===== src/rtl/rotm_pipe.sv =====
// rotm_pipe: pipelined rotate/shift-and-mask unit for the fixed-point path.
// Every mode runs through one left rotator plus a mask merge; shifts are a
// rotation with a generated mask and a fill value inserted under ~mask.
module rotm_pipe #(
  parameter int DWIDTH = 32,
  parameter int STAGES = 2,
  localparam int AW = $clog2(DWIDTH)
) (
  input  logic              clk,
  input  logic              reset,
  input  logic              valid_in,
  output logic              ready_in,
  input  logic [1:0]        mode,
  input  logic [DWIDTH-1:0] x,
  input  logic [DWIDTH-1:0] q,
  input  logic [AW:0]       num,
  input  logic [AW-1:0]     mstart,
  input  logic [AW-1:0]     mstop,
  output logic              valid_out,
  input  logic              ready_out,
  output logic [DWIDTH-1:0] y,
  output logic              cout,
  output logic [3:0]        cr
);
  localparam logic [1:0] M_ROTM = 2'b00;
  localparam logic [1:0] M_SL   = 2'b01;
  localparam logic [1:0] M_SRA  = 2'b11;

  if (!(DWIDTH == 32 || DWIDTH == 64)) begin : g_bad_dwidth
    $error("rotm_pipe: DWIDTH must be 32 or 64");
  end
  if (!(STAGES == 1 || STAGES == 2)) begin : g_bad_stages
    $error("rotm_pipe: STAGES must be 1 or 2");
  end

  logic              advance;
  logic [STAGES-1:0] vld_q, vld_d;

  assign valid_out = vld_q[STAGES-1];
  assign advance   = ~valid_out | ready_out;
  assign ready_in  = advance;

  // Valid bits move in lockstep with the data; a stall freezes every stage.
  always_comb begin
    vld_d = vld_q;
    if (advance) begin
      vld_d    = vld_q << 1;
      vld_d[0] = valid_in;
    end
  end

  // Stage valid register.
  always_ff @(posedge clk or posedge reset)
    if (reset) vld_q <= '0;
    else       vld_q <= vld_d;

  // ---------------- front end: rotator and mask generator ----------------
  logic [AW-1:0]       rot_amt;
  logic [2*DWIDTH-1:0] rot_dbl;
  logic [DWIDTH-1:0]   rot_a, mask_a, ins_a, ones;
  logic                sign_a, sout_a;

  // Right shifts rotate left by (DWIDTH - n); num[AW] means "everything
  // shifted out", which simply empties the mask.
  always_comb begin
    ones    = '1;
    sign_a  = x[DWIDTH-1];
    rot_amt = num[AW-1:0];
    if (mode[1]) rot_amt = ~num[AW-1:0] + {{(AW-1){1'b0}}, 1'b1};
    rot_dbl = {x, x} << rot_amt;
    rot_a   = rot_dbl[2*DWIDTH-1:DWIDTH];
    mask_a  = '0;
    ins_a   = '0;
    case (mode)
      M_ROTM: begin
        // i is the PowerISA bit index (0 = MSB); stop < start wraps around
        for (int i = 0; i < DWIDTH; i++) begin
          if (mstart <= mstop)
            mask_a[DWIDTH-1-i] = (AW'(i) >= mstart) && (AW'(i) <= mstop);
          else
            mask_a[DWIDTH-1-i] = (AW'(i) >= mstart) || (AW'(i) <= mstop);
        end
        ins_a = q;
      end
      M_SL: mask_a = num[AW] ? '0 : ones << num[AW-1:0];
      default: begin
        mask_a = num[AW] ? '0 : ones >> num[AW-1:0];
        if (mode == M_SRA) ins_a = {DWIDTH{sign_a}};
      end
    endcase
    // bits rotated into the masked-off region are exactly the ones shifted out
    sout_a = |(rot_a & ~mask_a);
  end

  // ---------------- optional mid-pipe register ----------------
  logic [DWIDTH-1:0] b_rot, b_mask, b_ins;
  logic [1:0]        b_mode;
  logic              b_sign, b_sout;

  if (STAGES == 2) begin : g_s1
    logic [DWIDTH-1:0] rot_q, rot_d, mask_q, mask_d, ins_q, ins_d;
    logic [1:0]        mode_q, mode_d;
    logic              sign_q, sign_d, sout_q, sout_d;

    // Capture rotator/mask results when the pipe advances, else hold.
    always_comb begin
      rot_d  = rot_q;  mask_d = mask_q; ins_d  = ins_q;
      mode_d = mode_q; sign_d = sign_q; sout_d = sout_q;
      if (advance) begin
        rot_d  = rot_a;  mask_d = mask_a; ins_d  = ins_a;
        mode_d = mode;   sign_d = sign_a; sout_d = sout_a;
      end
    end

    // Stage 1 register.
    always_ff @(posedge clk or posedge reset)
      if (reset) begin
        rot_q  <= '0; mask_q <= '0; ins_q  <= '0;
        mode_q <= '0; sign_q <= 1'b0; sout_q <= 1'b0;
      end else begin
        rot_q  <= rot_d;  mask_q <= mask_d; ins_q  <= ins_d;
        mode_q <= mode_d; sign_q <= sign_d; sout_q <= sout_d;
      end

    assign b_rot  = rot_q;  assign b_mask = mask_q; assign b_ins  = ins_q;
    assign b_mode = mode_q; assign b_sign = sign_q; assign b_sout = sout_q;
  end else begin : g_s0
    assign b_rot  = rot_a;  assign b_mask = mask_a; assign b_ins  = ins_a;
    assign b_mode = mode;   assign b_sign = sign_a; assign b_sout = sout_a;
  end

  // ---------------- back end: merge, flags, output register ----------------
  logic [DWIDTH-1:0] y_q, y_d, y_new;
  logic [3:0]        cr_q, cr_d;
  logic              cout_q, cout_d, lt, eq;

  // Merge rotated data with the insert value and derive the condition field.
  always_comb begin
    y_new  = (b_rot & b_mask) | (b_ins & ~b_mask);
    lt     = y_new[DWIDTH-1];
    eq     = (y_new == '0);
    y_d    = y_q;
    cr_d   = cr_q;
    cout_d = cout_q;
    if (advance) begin
      y_d    = y_new;
      cr_d   = {lt, ~lt & ~eq, eq, 1'b0};
      cout_d = (b_mode == M_SRA) & b_sign & b_sout;
    end
  end

  // Output register.
  always_ff @(posedge clk or posedge reset)
    if (reset) begin
      y_q <= '0; cr_q <= '0; cout_q <= 1'b0;
    end else begin
      y_q <= y_d; cr_q <= cr_d; cout_q <= cout_d;
    end

  assign y    = y_q;
  assign cr   = cr_q;
  assign cout = cout_q;
endmodule


===== config.mk =====
export PLATFORM = asap7
export DESIGN_NAME = rotm_pipe
export DESIGN_NICKNAME = d
export VERILOG_FILES = /design/src/rtl/rotm_pipe.sv
export SDC_FILE = /design/constraint.sdc
export NUM_CORES = 1
export LEC_CHECK = 0
export BUFFER_PORTS_ARGS = -buffer_cell BUFx2_ASAP7_75t_R
export CORE_ASPECT_RATIO = 1.2
export CORE_MARGIN = 2
export CORE_UTILIZATION = 50
export CORNER = BC
export CTS_CLUSTER_DIAMETER = 40
export DETAILED_ROUTE_END_ITERATION = 16
export PLACE_DENSITY = 0.75
export RECOVER_POWER = 50
export SYNTH_ARGS = -nofsm -noshare
export SYNTH_HDL_FRONTEND = slang
export SYNTH_SLANG_ARGS = --single-unit
export TNS_END_PERCENT = 50

===== constraint.sdc =====
# times in ps, capacitances in fF
create_clock -name clk -period 770 [get_ports clk]
set_clock_uncertainty 20 [all_clocks]
set_input_delay 154 -clock clk [delete_from_list [all_inputs] [get_ports clk]]
set_output_delay 154 -clock clk [all_outputs]
set_load 1 [all_outputs]

==> flow_summary.json, run 1 <==
{
  "syn-mean-instance-area_um2": 0.130,
  "initial_core_util_pct": 50.9,
  "postLayoutCoreUtil_pct": 55.7,
  "numCtsBuffers": 17,
  "power.internal_uw": 725,
  "post_synth_inst_count": 1354,
  "floorplan.io_pins": 125,
  "groute.usage.overall_pct": 10.8,
  "holdCritPathClass": "reg2reg",
  "synth.yosys.seq_area_share_pct": 29.5,
  "max_slew_margin_pct": -53.7,
  "design_power_total_mw": 1.15,
  "drt_iter0_markers": 572,
  "global_route.overflow_total": 0,
  "floorplan.die_area_um2": 519,
  "power.density_nw_per_um2": 5990,
  "routedLengthm2_um": 1580,
  "finalInstanceArea_um2": 193,
  "die_width_um": 21.1,
  "outcome": "finished, violations left",
  "timing.critical_path.to_type": "register",
  "cts_resized": 0,
  "worst-endpoint-required_ps": 803,
  "clk_pin_slew_ps": 12,
  "post_dp_cell_area_um2": 187,
  "route.final.wire_length_um": 4870,
  "grt_start_max_net_pins": 120,
  "swShare_pct": 37.2,
  "setup_repair_after_global_routing_missed_its_margin": "false",
  "violations": "capacitance limit, slew limit",
  "leakage_nw": 93.8,
  "fp.dieH_um": 24.6,
  "placeableCoreArea_um2": 346,
  "num-nets-final": 1614,
  "power.share.combinational_pct": 43.5,
  "p_switching_uw": 429,
  "report.final.setup_viol": 0,
  "post-synth-top-count-cell": "DFFASRHQNx1_ASAP7_75t_R",
  "flow.area_growth_from_synthesis_pct": 9.41,
  "buffer_ports.inserted": 123,
  "final_layout_size_suffix_gt1_share_pct": 30.6,
  "buffer_cell_driving_the_clock_tree_root": "BUFx4_ASAP7_75t_R",
  "preCtsSetupSlack_ps": 184,
  "worst_skew_pair.late_latency_ps": 63,
  "worst-slew-pin-transition_ps": 492,
  "cts.sink_count": 137,
  "count_of_nets_left_with_antenna_violations_after_detail_routing": 0,
  "critical_path.max_fanout": 48,
  "report.final.hold_viol_count": 0,
  "worst_setup_path_start_kind": "input pin",
  "post-route-min-period_ps": 535,
  "yosys_warnings": 1,
  "wl_per_cell_um": 2.88,
  "dp.final_hpwl_um": 3800,
  "tns_ps": 0,
  "number_of_detailed_route_iterations_in_the_first_pass": 4,
  "critPathArrivalTime_ps": 568,
  "cts_tree": "built",
  "grt_pass1_wl_um": 7250,
  "share_of_power_burned_in_registers_pct": 31.3,
  "n_antenna_cell": 0,
  "rows": 75,
  "routabilityCongestion": 0.668,
  "ff2ff_setup_slack_ps": 322,
  "clock_tree.htree_level_count": 4,
  "route.top_layer_used": "M7",
  "finalWorstSetupSlack_ps": 235,
  "synth_top_cell_by_area": "DFFASRHQNx1_ASAP7_75t_R",
  "synth_cell_types": 46,
  "vias": 14648,
  "max_freq_mhz": 1870,
  "power.share.clock_pct": 25.3,
  "ys_top_cells_by_area": "DFFASRHQNx1_ASAP7_75t_R (30%), OA21x2_ASAP7_75t_R (7.0%), AO21x1_ASAP7_75t_R (6.2%)",
  "drc_violation_count_after_routing": 0,
  "finalCritPeriodShare_pct": 69.4,
  "postCtsHoldBufs": 0,
  "synthTopCellsByCount": "DFFASRHQNx1_ASAP7_75t_R (137), INVx1_ASAP7_75t_R (125), AO21x1_ASAP7_75t_R (124)",
  "postSynth.topFlopCell": "DFFASRHQNx1_ASAP7_75t_R",
  "setup.worst_path.class": "in2reg",
  "wl_m3_um": 2420,
  "worst_ir_drop_vdd_uv": 2100,
  "final_max_slew_viol_count": 190,
  "cts.repair_timing.setup_buffer_count": 0,
  "ys_seq_elements": 137,
  "vias_in_the_first_global_route": 12552,
  "netlist.area_leader.share_pct": 29.5,
  "synthesis.area_um2": 176,
  "viasPerCell": 8.66,
  "m4_wirelength_um": 662,
  "max-clock-path-buffers": 2,
  "max_cap_violations": 2,
  "async_flop_share_pct": 100
}
per-layer routing:
metal,track usage [%],vias up
M5,3.29,2
M4,3.40,136
M6,0.0927,2
M7,0.0536,-
M2,23.7,8057
M1,-,5191
M3,22.2,1260
power groups by stage:
| stage | sequential (mW) | combinational, mW | clock [mW] |
|---|---|---|---|
| 3_5_place_dp | 0.364 | 0.491 | 0 |
| 6_report | 0.361 | 0.501 | 0.292 |
| 5_1_grt | 0.364 | 0.519 | 0.301 |
| 2_1_floorplan | 0.357 | 0.411 | 0 |
| 4_1_cts | 0.360 | 0.492 | 0.292 |
| 3_3_place_gp | 0.364 | 0.487 | 0 |
flip-flops by register name (all words and copies together) (netlist names):
register,count
b_ins,32
b_mask,32
b_mode,2
b_rot,32
b_sign,1
b_sout,1
cout,1
cr,2
vld_q,2
y,32
cells by family (layout without fill, tap and decap cells):
logic type / Yosys count / in the layout / share of synthesized area (%)
compound gates: 604 / 604 / 42.4
simple gates: 359 / 359 / 18.7
buf+inv: 236 / 287 / 8.11
flops: 137 / 137 / 29.5
fa+ha+maj: 10 / 10 / 0.746
xor+xnor: 6 / 6 / 0.547
other cells: 2 / 138 / 0.0497
layout make-up:
type,count,area [µm²]
sequential,137,51.9
multi-input combinational,979,110
fill,1811,153
timing repair buffer,128,9.37
tap,150,4.37
clock inverter,8,0.656
inverter,127,5.60
tie,138,6.04
clock buffer,24,4.83
cells in the final DEF, fill, tap and decap left out, types with 34 or more instances in the layout:
cell,instances
NAND2x1_ASAP7_75t_R,87
OA21x2_ASAP7_75t_R,121
AO221x1_ASAP7_75t_R,40
INVx1_ASAP7_75t_R,124
AOI21x1_ASAP7_75t_R,71
OAI21x1_ASAP7_75t_R,43
NOR2x1_ASAP7_75t_R,35
AO21x1_ASAP7_75t_R,124
AOI221x1_ASAP7_75t_R,50
AND2x2_ASAP7_75t_R,97
BUFx2_ASAP7_75t_R,125
AOI22x1_ASAP7_75t_R,43
TIEHIx1_ASAP7_75t_R,137
AO22x1_ASAP7_75t_R,34
DFFASRHQNx1_ASAP7_75t_R,137
OR3x1_ASAP7_75t_R,55
through the flow:
step | cells | hold slack [ps]
2_1_floorplan | 1490 | 16.9
3_3_place_gp | 1659 | 18.2
3_5_place_dp | 1659 | 18.1
4_1_cts | 1691 | 18.6
5_1_grt | 1691 | 18.9
6_report | 1691 | 18.2
path summary, 6_finish.rpt:
path / startpoint / end / cells past startpoint
max reg2reg: vld_q[1] / b_mask[25] / 4
min: vld_q[0] / vld_q[1] / 1
max in group asynchronous: reset / b_rot[13] / 3
max: num[0] / b_sout / 10
min in group asynchronous: reset / b_ins[13] / 2
min reg2reg: vld_q[0] / vld_q[1] / 1
critical path: stages:
cell and delay [ps]:
BUFx2_ASAP7_75t_R 53, OA21x2_ASAP7_75t_R 63, OR2x2_ASAP7_75t_R 84, AOI221x1_ASAP7_75t_R 43
OA33x2_ASAP7_75t_R 39, AND2x2_ASAP7_75t_R 17, OA211x2_ASAP7_75t_R 26, OR4x1_ASAP7_75t_R 26
OR4x1_ASAP7_75t_R 28, OA31x2_ASAP7_75t_R 17
Note: power is estimated with default switching activity, not from simulation.
==> run 2: changes to the inputs <==
==> constraint.sdc (replaced) <==
# times in ps, capacitances in fF
create_clock -name clk -period 497 [get_ports clk]
set_clock_uncertainty 20 [all_clocks]
set_input_delay 99.4 -clock clk [delete_from_list [all_inputs] [get_ports clk]]
set_output_delay 99.4 -clock clk [all_outputs]
set_load 1 [all_outputs]
==> flow_summary.json, run 2 (synthesized netlist as in run 1, its figures left out) <==
{
  "buffer_ports.inserted": 123,
  "clock_tree.htree_level_count": 4,
  "placed_cells": 1671,
  "cts_resized": 0,
  "initial_core_util_pct": 50.9,
  "postLayoutCoreUtil_pct": 56.1,
  "critPathArrivalTime_ps": 447,
  "drc_violation_count_after_routing": 0,
  "violations": "capacitance limit, slew limit",
  "buffer_cell_driving_the_clock_tree_root": "BUFx4_ASAP7_75t_R",
  "fp.dieH_um": 24.6,
  "multi_input_gate_area_um2": 110,
  "worst-endpoint-required_ps": 524,
  "timing.critical_path.to_type": "register",
  "max_freq_mhz": 2380,
  "max_cap_violations": 2,
  "flow.area_growth_from_synthesis_pct": 10.1,
  "grt_start_max_net_pins": 120,
  "report.final.setup_viol": 0,
  "most-common-layout-cells": "DFFASRHQNx1_ASAP7_75t_R (137), TIEHIx1_ASAP7_75t_R (137), BUFx2_ASAP7_75t_R (130)",
  "number_of_detailed_route_iterations_in_the_first_pass": 6,
  "grt_busiest_layer": "M2",
  "worst_skew_pair.late_latency_ps": 62,
  "cts_tree": "built",
  "dp.final_hpwl_um": 3830,
  "post_layout_nonfiller_instances": 1702,
  "vias": 14594,
  "max_slew_margin_pct": -40.1,
  "global_route.overflow_total": 0,
  "post-route-min-period_ps": 420,
  "rows": 75,
  "drt_iter0_markers": 514,
  "route.final.wire_length_um": 4840,
  "worst_setup_path_start_kind": "register",
  "m3_usage_pct": 22.6,
  "setup_repair_after_global_routing_missed_its_margin": "false",
  "preCtsSetupSlack_ps": 70.2,
  "cts.repair_timing.setup_buffer_count": 0,
  "die_width_um": 21.1,
  "numCtsBuffers": 17,
  "routabilityCongestion": 0.665,
  "post_dp_cell_area_um2": 188,
  "leakage_nw": 94.9,
  "postCtsHoldBufs": 0,
  "power.density_nw_per_um2": 9240,
  "wl_per_cell_um": 2.84,
  "worst-slew-pin-transition_ps": 448,
  "design_power_total_mw": 1.79,
  "floorplan.io_pins": 125,
  "seqCellArea_um2": 51.9,
  "n_antenna_cell": 0,
  "holdCritPathClass": "reg2reg",
  "final_max_slew_viol_count": 180,
  "outcome": "finished, violations left",
  "groute.usage.overall_pct": 10.8,
  "final_layout_size_suffix_gt1_share_pct": 31.1,
  "vias_in_the_first_global_route": 12453,
  "finalWorstSetupSlack_ps": 77.4,
  "max-clock-path-buffers": 2,
  "grt_pass1_wl_um": 7190,
  "clk_pin_slew_ps": 11,
  "num-nets-final": 1626,
  "floorplan.die_area_um2": 519,
  "tns_ps": 0,
  "placeableCoreArea_um2": 346,
  "n_fill_cell": 1839,
  "count_of_nets_left_with_antenna_violations_after_detail_routing": 0,
  "timing.hold.ws_ps": 18.0,
  "report.final.hold_viol_count": 0,
  "finalCritPeriodShare_pct": 84.4,
  "setup.worst_path.class": "reg2reg",
  "finalInstanceArea_um2": 194,
  "critical_path.max_fanout": 119,
  "grt_use_m2_pct": 24.0,
  "grtUsagem4_pct": 3.31,
  "cts.sink_count": 137,
  "viasPerCell": 8.57,
  "worst_ir_drop_vdd_uv": 3340
}
## run 2: changes by cell type in the layout (fill, tap and decap cells not counted), sizes merged
cell,before,now
BUF,152,168
INV,135,130
## run 2: path summary, 6_finish.rpt
path / to / cells after the start / from / slack [ps]
min in group asynchronous: b_ins[19] / 2 / reset / 99
setup reg to reg: b_mask[25] / 4 / vld_q[1] / 77
hold / removal: vld_q[1] / 1 / vld_q[0] / 18
setup / recovery: b_mask[25] / 4 / vld_q[1] / 77
max in group asynchronous: b_ins[13] / 3 / reset / 182
hold reg to reg: vld_q[1] / 1 / vld_q[0] / 18
## run 2: where the power goes
group | switching [mW] | internal, mW | leakage (nW)
Sequential | 0.0675 | 0.489 | 16.0
Clock | 0.162 | 0.293 | 5.10
Combinational | 0.425 | 0.354 | 73.8
## run 2: metal layers
layer	vias to the layer above	wire [µm]
M1	5214	-
M2	7964	1590
M3	1278	2460
M4	136	640
M5	2	150
M6	0	0
M7	-	0
## run 2: cell type report
class,instances,share of cell area [%]
Clock buffer,28,2.70
Clock inverter,3,0.135
Inverter,127,2.89
Multi-Input combinational cell,979,56.6
Sequential cell,137,26.8
Tap cell,150,2.26
Tie cell,138,3.11
Timing Repair Buffer,140,5.49
## run 2: worst max-delay path: stages (launching register included)
cell and delay (ps):
DFFASRHQNx1_ASAP7_75t_R 86, NOR2x2_ASAP7_75t_R 17, BUFx2_ASAP7_75t_R 152, AO221x1_ASAP7_75t_R 51, OA21x2_ASAP7_75t_R 18
==> run 3: changes to the inputs <==
--- a/config.mk
+++ b/config.mk
@@ -5,6 +5,7 @@
 export SDC_FILE = /design/constraint.sdc
 export NUM_CORES = 1
 export LEC_CHECK = 0
+export ABC_AREA = 1
 export BUFFER_PORTS_ARGS = -buffer_cell BUFx2_ASAP7_75t_R
 export CORE_ASPECT_RATIO = 1.2
 export CORE_MARGIN = 2
@@ -12,7 +13,7 @@
 export CORNER = BC
 export CTS_CLUSTER_DIAMETER = 40
 export DETAILED_ROUTE_END_ITERATION = 16
-export PLACE_DENSITY = 0.75
+export PLACE_DENSITY = 0.77
 export RECOVER_POWER = 50
 export SYNTH_ARGS = -nofsm -noshare
 export SYNTH_HDL_FRONTEND = slang
==> constraint.sdc (replaced) <==
# times in ps, capacitances in fF
create_clock -name clk -period 370 [get_ports clk]
set_clock_uncertainty 20 [all_clocks]
set_input_delay 74 -clock clk [delete_from_list [all_inputs] [get_ports clk]]
set_output_delay 74 -clock clk [all_outputs]
set_load 1 [all_outputs]
==> flow_summary.json, run 3 <==
{
  "floorplan.io_pins": 125,
  "num-nets-final": 1828,
  "setup.worst_path.class": "in2reg",
  "n_fill_cell": 1910,
  "wl_per_cell_um": 2.38,
  "cts_tree": "built",
  "worst_path_max_delay_cell": "OAI21x1_ASAP7_75t_R",
  "rows": 76,
  "placeableCoreArea_um2": 353,
  "finalCritPeriodShare_pct": 83.5,
  "drt_iter0_markers": 342,
  "crit_chain": "BUFx2 > BUFx24 > OAI21x1 > INVx1 > NOR2x1 > INVx1 > AOI21x1 > OAI21x1 > AOI21x1 > OAI21x1 > NAND2x1 > NOR2x1 > NAND2x1 > NOR3x1 > AOI21x1",
  "routabilityCongestion": 0.638,
  "critical_path_end": "b_sout",
  "grt_start_max_net_pins": 72,
  "timing.critical_path.to_type": "register",
  "multi_input_gate_area_um2": 110,
  "critical-path-top-delay-family": "compound AO/OA/AOI/OAI gates",
  "crit_path_max_incr_delay_ps": 28,
  "floorplan.die_area_um2": 527,
  "synthTopCellsByCount": "INVx1_ASAP7_75t_R (202), NAND2x1_ASAP7_75t_R (187), OAI21x1_ASAP7_75t_R (182)",
  "initial_core_util_pct": 50.7,
  "postLayoutCoreUtil_pct": 56.7,
  "global_route.overflow_total": 0,
  "holdCritPathClass": "in2reg",
  "viasPerCell": 7.41,
  "most-common-layout-cells": "INVx1_ASAP7_75t_R (202), NAND2x1_ASAP7_75t_R (187), OAI21x1_ASAP7_75t_R (182)",
  "worst-path-buf-inv": 4,
  "grt_busiest_layer": "M2",
  "post_dp_cell_area_um2": 195,
  "netlist.area_leader.share_pct": 29.0,
  "die_width_um": 21.3,
  "worst_setup_path_start_kind": "input pin",
  "count_of_nets_left_with_antenna_violations_after_detail_routing": 0,
  "fp.dieH_um": 24.7,
  "tns_ps": 0,
  "max_slew_margin_pct": 13.3,
  "critical_path_depth": 15,
  "synthesis.area_um2": 179,
  "leakage_nw": 99.7,
  "report.final.hold_viol_count": 0,
  "cts_resized": 0,
  "number_of_detailed_route_iterations_in_the_first_pass": 4,
  "cts.sink_count": 137,
  "post-synth-top-count-cell": "INVx1_ASAP7_75t_R",
  "drc_violation_count_after_routing": 0,
  "max_freq_mhz": 3240,
  "route.final.wire_length_um": 4530,
  "async_flop_share_pct": 100,
  "critPathArrivalTime_ps": 333,
  "yosys_warnings": 1,
  "placed_cells": 1875,
  "post-route-min-period_ps": 309,
  "grt_use_m2_pct": 23.6,
  "clock_tree.htree_level_count": 4,
  "post_layout_nonfiller_instances": 1907,
  "n_antenna_cell": 0,
  "numCtsBuffers": 17,
  "grtUsagem4_pct": 2.87,
  "critical_path.max_fanout": 63,
  "setup_repair_after_global_routing_missed_its_margin": "false",
  "buffer_ports.inserted": 123,
  "commonest_non_fill_non_tap_cell_in_the_layout": "INVx1_ASAP7_75t_R",
  "grt_pass1_wl_um": 6990,
  "worst_skew_pair.late_latency_ps": 62,
  "m3_usage_pct": 21.2,
  "final_max_slew_viol_count": 0,
  "ys_top_cells_by_area": "DFFASRHQNx1_ASAP7_75t_R (29%), OAI21x1_ASAP7_75t_R (12%), AOI21x1_ASAP7_75t_R (11%)",
  "worst_ir_drop_vdd_uv": 4580,
  "rr_startpoint": "vld_q[1]",
  "syn-mean-instance-area_um2": 0.118,
  "flow.area_growth_from_synthesis_pct": 11.7,
  "synth_top_cell_by_area": "DFFASRHQNx1_ASAP7_75t_R",
  "synth.yosys.seq_area_share_pct": 29.0,
  "post_synth_inst_count": 1519,
  "postCtsHoldBufs": 0,
  "cts.repair_timing.setup_buffer_count": 0,
  "clk_pin_slew_ps": 11,
  "max_cap_violations": 0,
  "seqCellArea_um2": 51.9,
  "power.density_nw_per_um2": 11600,
  "crit_startpoint": "num[0]",
  "synth_cell_types": 36,
  "worst-slew-pin-transition_ps": 277,
  "worst-endpoint-required_ps": 394,
  "endpoint_of_the_worst_slack_reg_to_reg_timing_path": "b_mask[16]",
  "buffer_cell_driving_the_clock_tree_root": "BUFx4_ASAP7_75t_R",
  "report.final.setup_viol": 0,
  "postSynth.topFlopCell": "DFFASRHQNx1_ASAP7_75t_R",
  "max-clock-path-buffers": 2,
  "ff2ff_setup_slack_ps": 63,
  "ys_seq_elements": 137,
  "final_layout_size_suffix_gt1_share_pct": 20.1,
  "groute.usage.overall_pct": 10.3,
  "outcome": "finished clean",
  "vias_in_the_first_global_route": 12471,
  "vias": 14133,
  "dp.final_hpwl_um": 3740,
  "ff2ff_path_depth": 4,
  "finalInstanceArea_um2": 200
}
[run 3: cells by family (layout without fill, tap and decap cells)]
group | Yosys count | after routing | share of synthesized area, %
flip-flops | 137 | 137 | 29.0
buffers and inverters | 304 | 404 | 9.85
AND/OR/NAND/NOR | 421 | 421 | 21.1
adder cells (fa/ha/maj) | 1 | 1 | 0.0732
AO/OA/AOI/OAI | 651 | 651 | 39.7
other | 2 | 138 | 0.0488
XOR/XNOR | 3 | 3 | 0.268
[run 3: cell type report]
class | instances | area share (%)
inverter | 212 | 4.75
tap | 152 | 2.21
sequential | 137 | 25.9
timing repair buffer | 160 | 6.59
clock buffer | 28 | 2.58
multi-input combinational | 1076 | 54.8
clock inverter | 4 | 0.153
tie | 138 | 3.01
[run 3: through the flow]
stage	hold WS [ps]	setup WS, ps	power (mW)
after global placement	17.6	20.3	1.70
after global routing	2.81	58.0	2.39
after CTS	3.99	78.1	2.31
after detailed placement	18.4	16.9	1.71
after floorplan	16.2	20.4	1.53
final	6.30	61.1	2.31
[run 3: worst min path at each step]
stage	from	to	slack (ps)	cells after the start
final	valid_in	vld_q[0]	6	2
after CTS	valid_in	vld_q[0]	4	2
after floorplan	b_rot[15]	b_rot[15]	16	1
after global routing	valid_in	vld_q[0]	3	2
after global placement	vld_q[0]	vld_q[1]	18	1
after detailed placement	vld_q[0]	vld_q[1]	18	1
[run 3: layer usage]
| layer | part of all wire, % | wire length [µm] | up-vias |
|---|---|---|---|
| M1 | - | - | 5316 |
| M2 | 34 | 1550 | 7695 |
| M3 | 50 | 2270 | 1010 |
| M4 | 13 | 569 | 110 |
| M5 | 3.1 | 142 | 2 |
| M6 | 0 | 0 | 0 |
| M7 | 0 | 0 | - |
[run 3: report_power, final]
part	switching, mW	internal, mW
Combinational	0.620	0.401
Sequential	0.0729	0.618
Clock	0.218	0.385
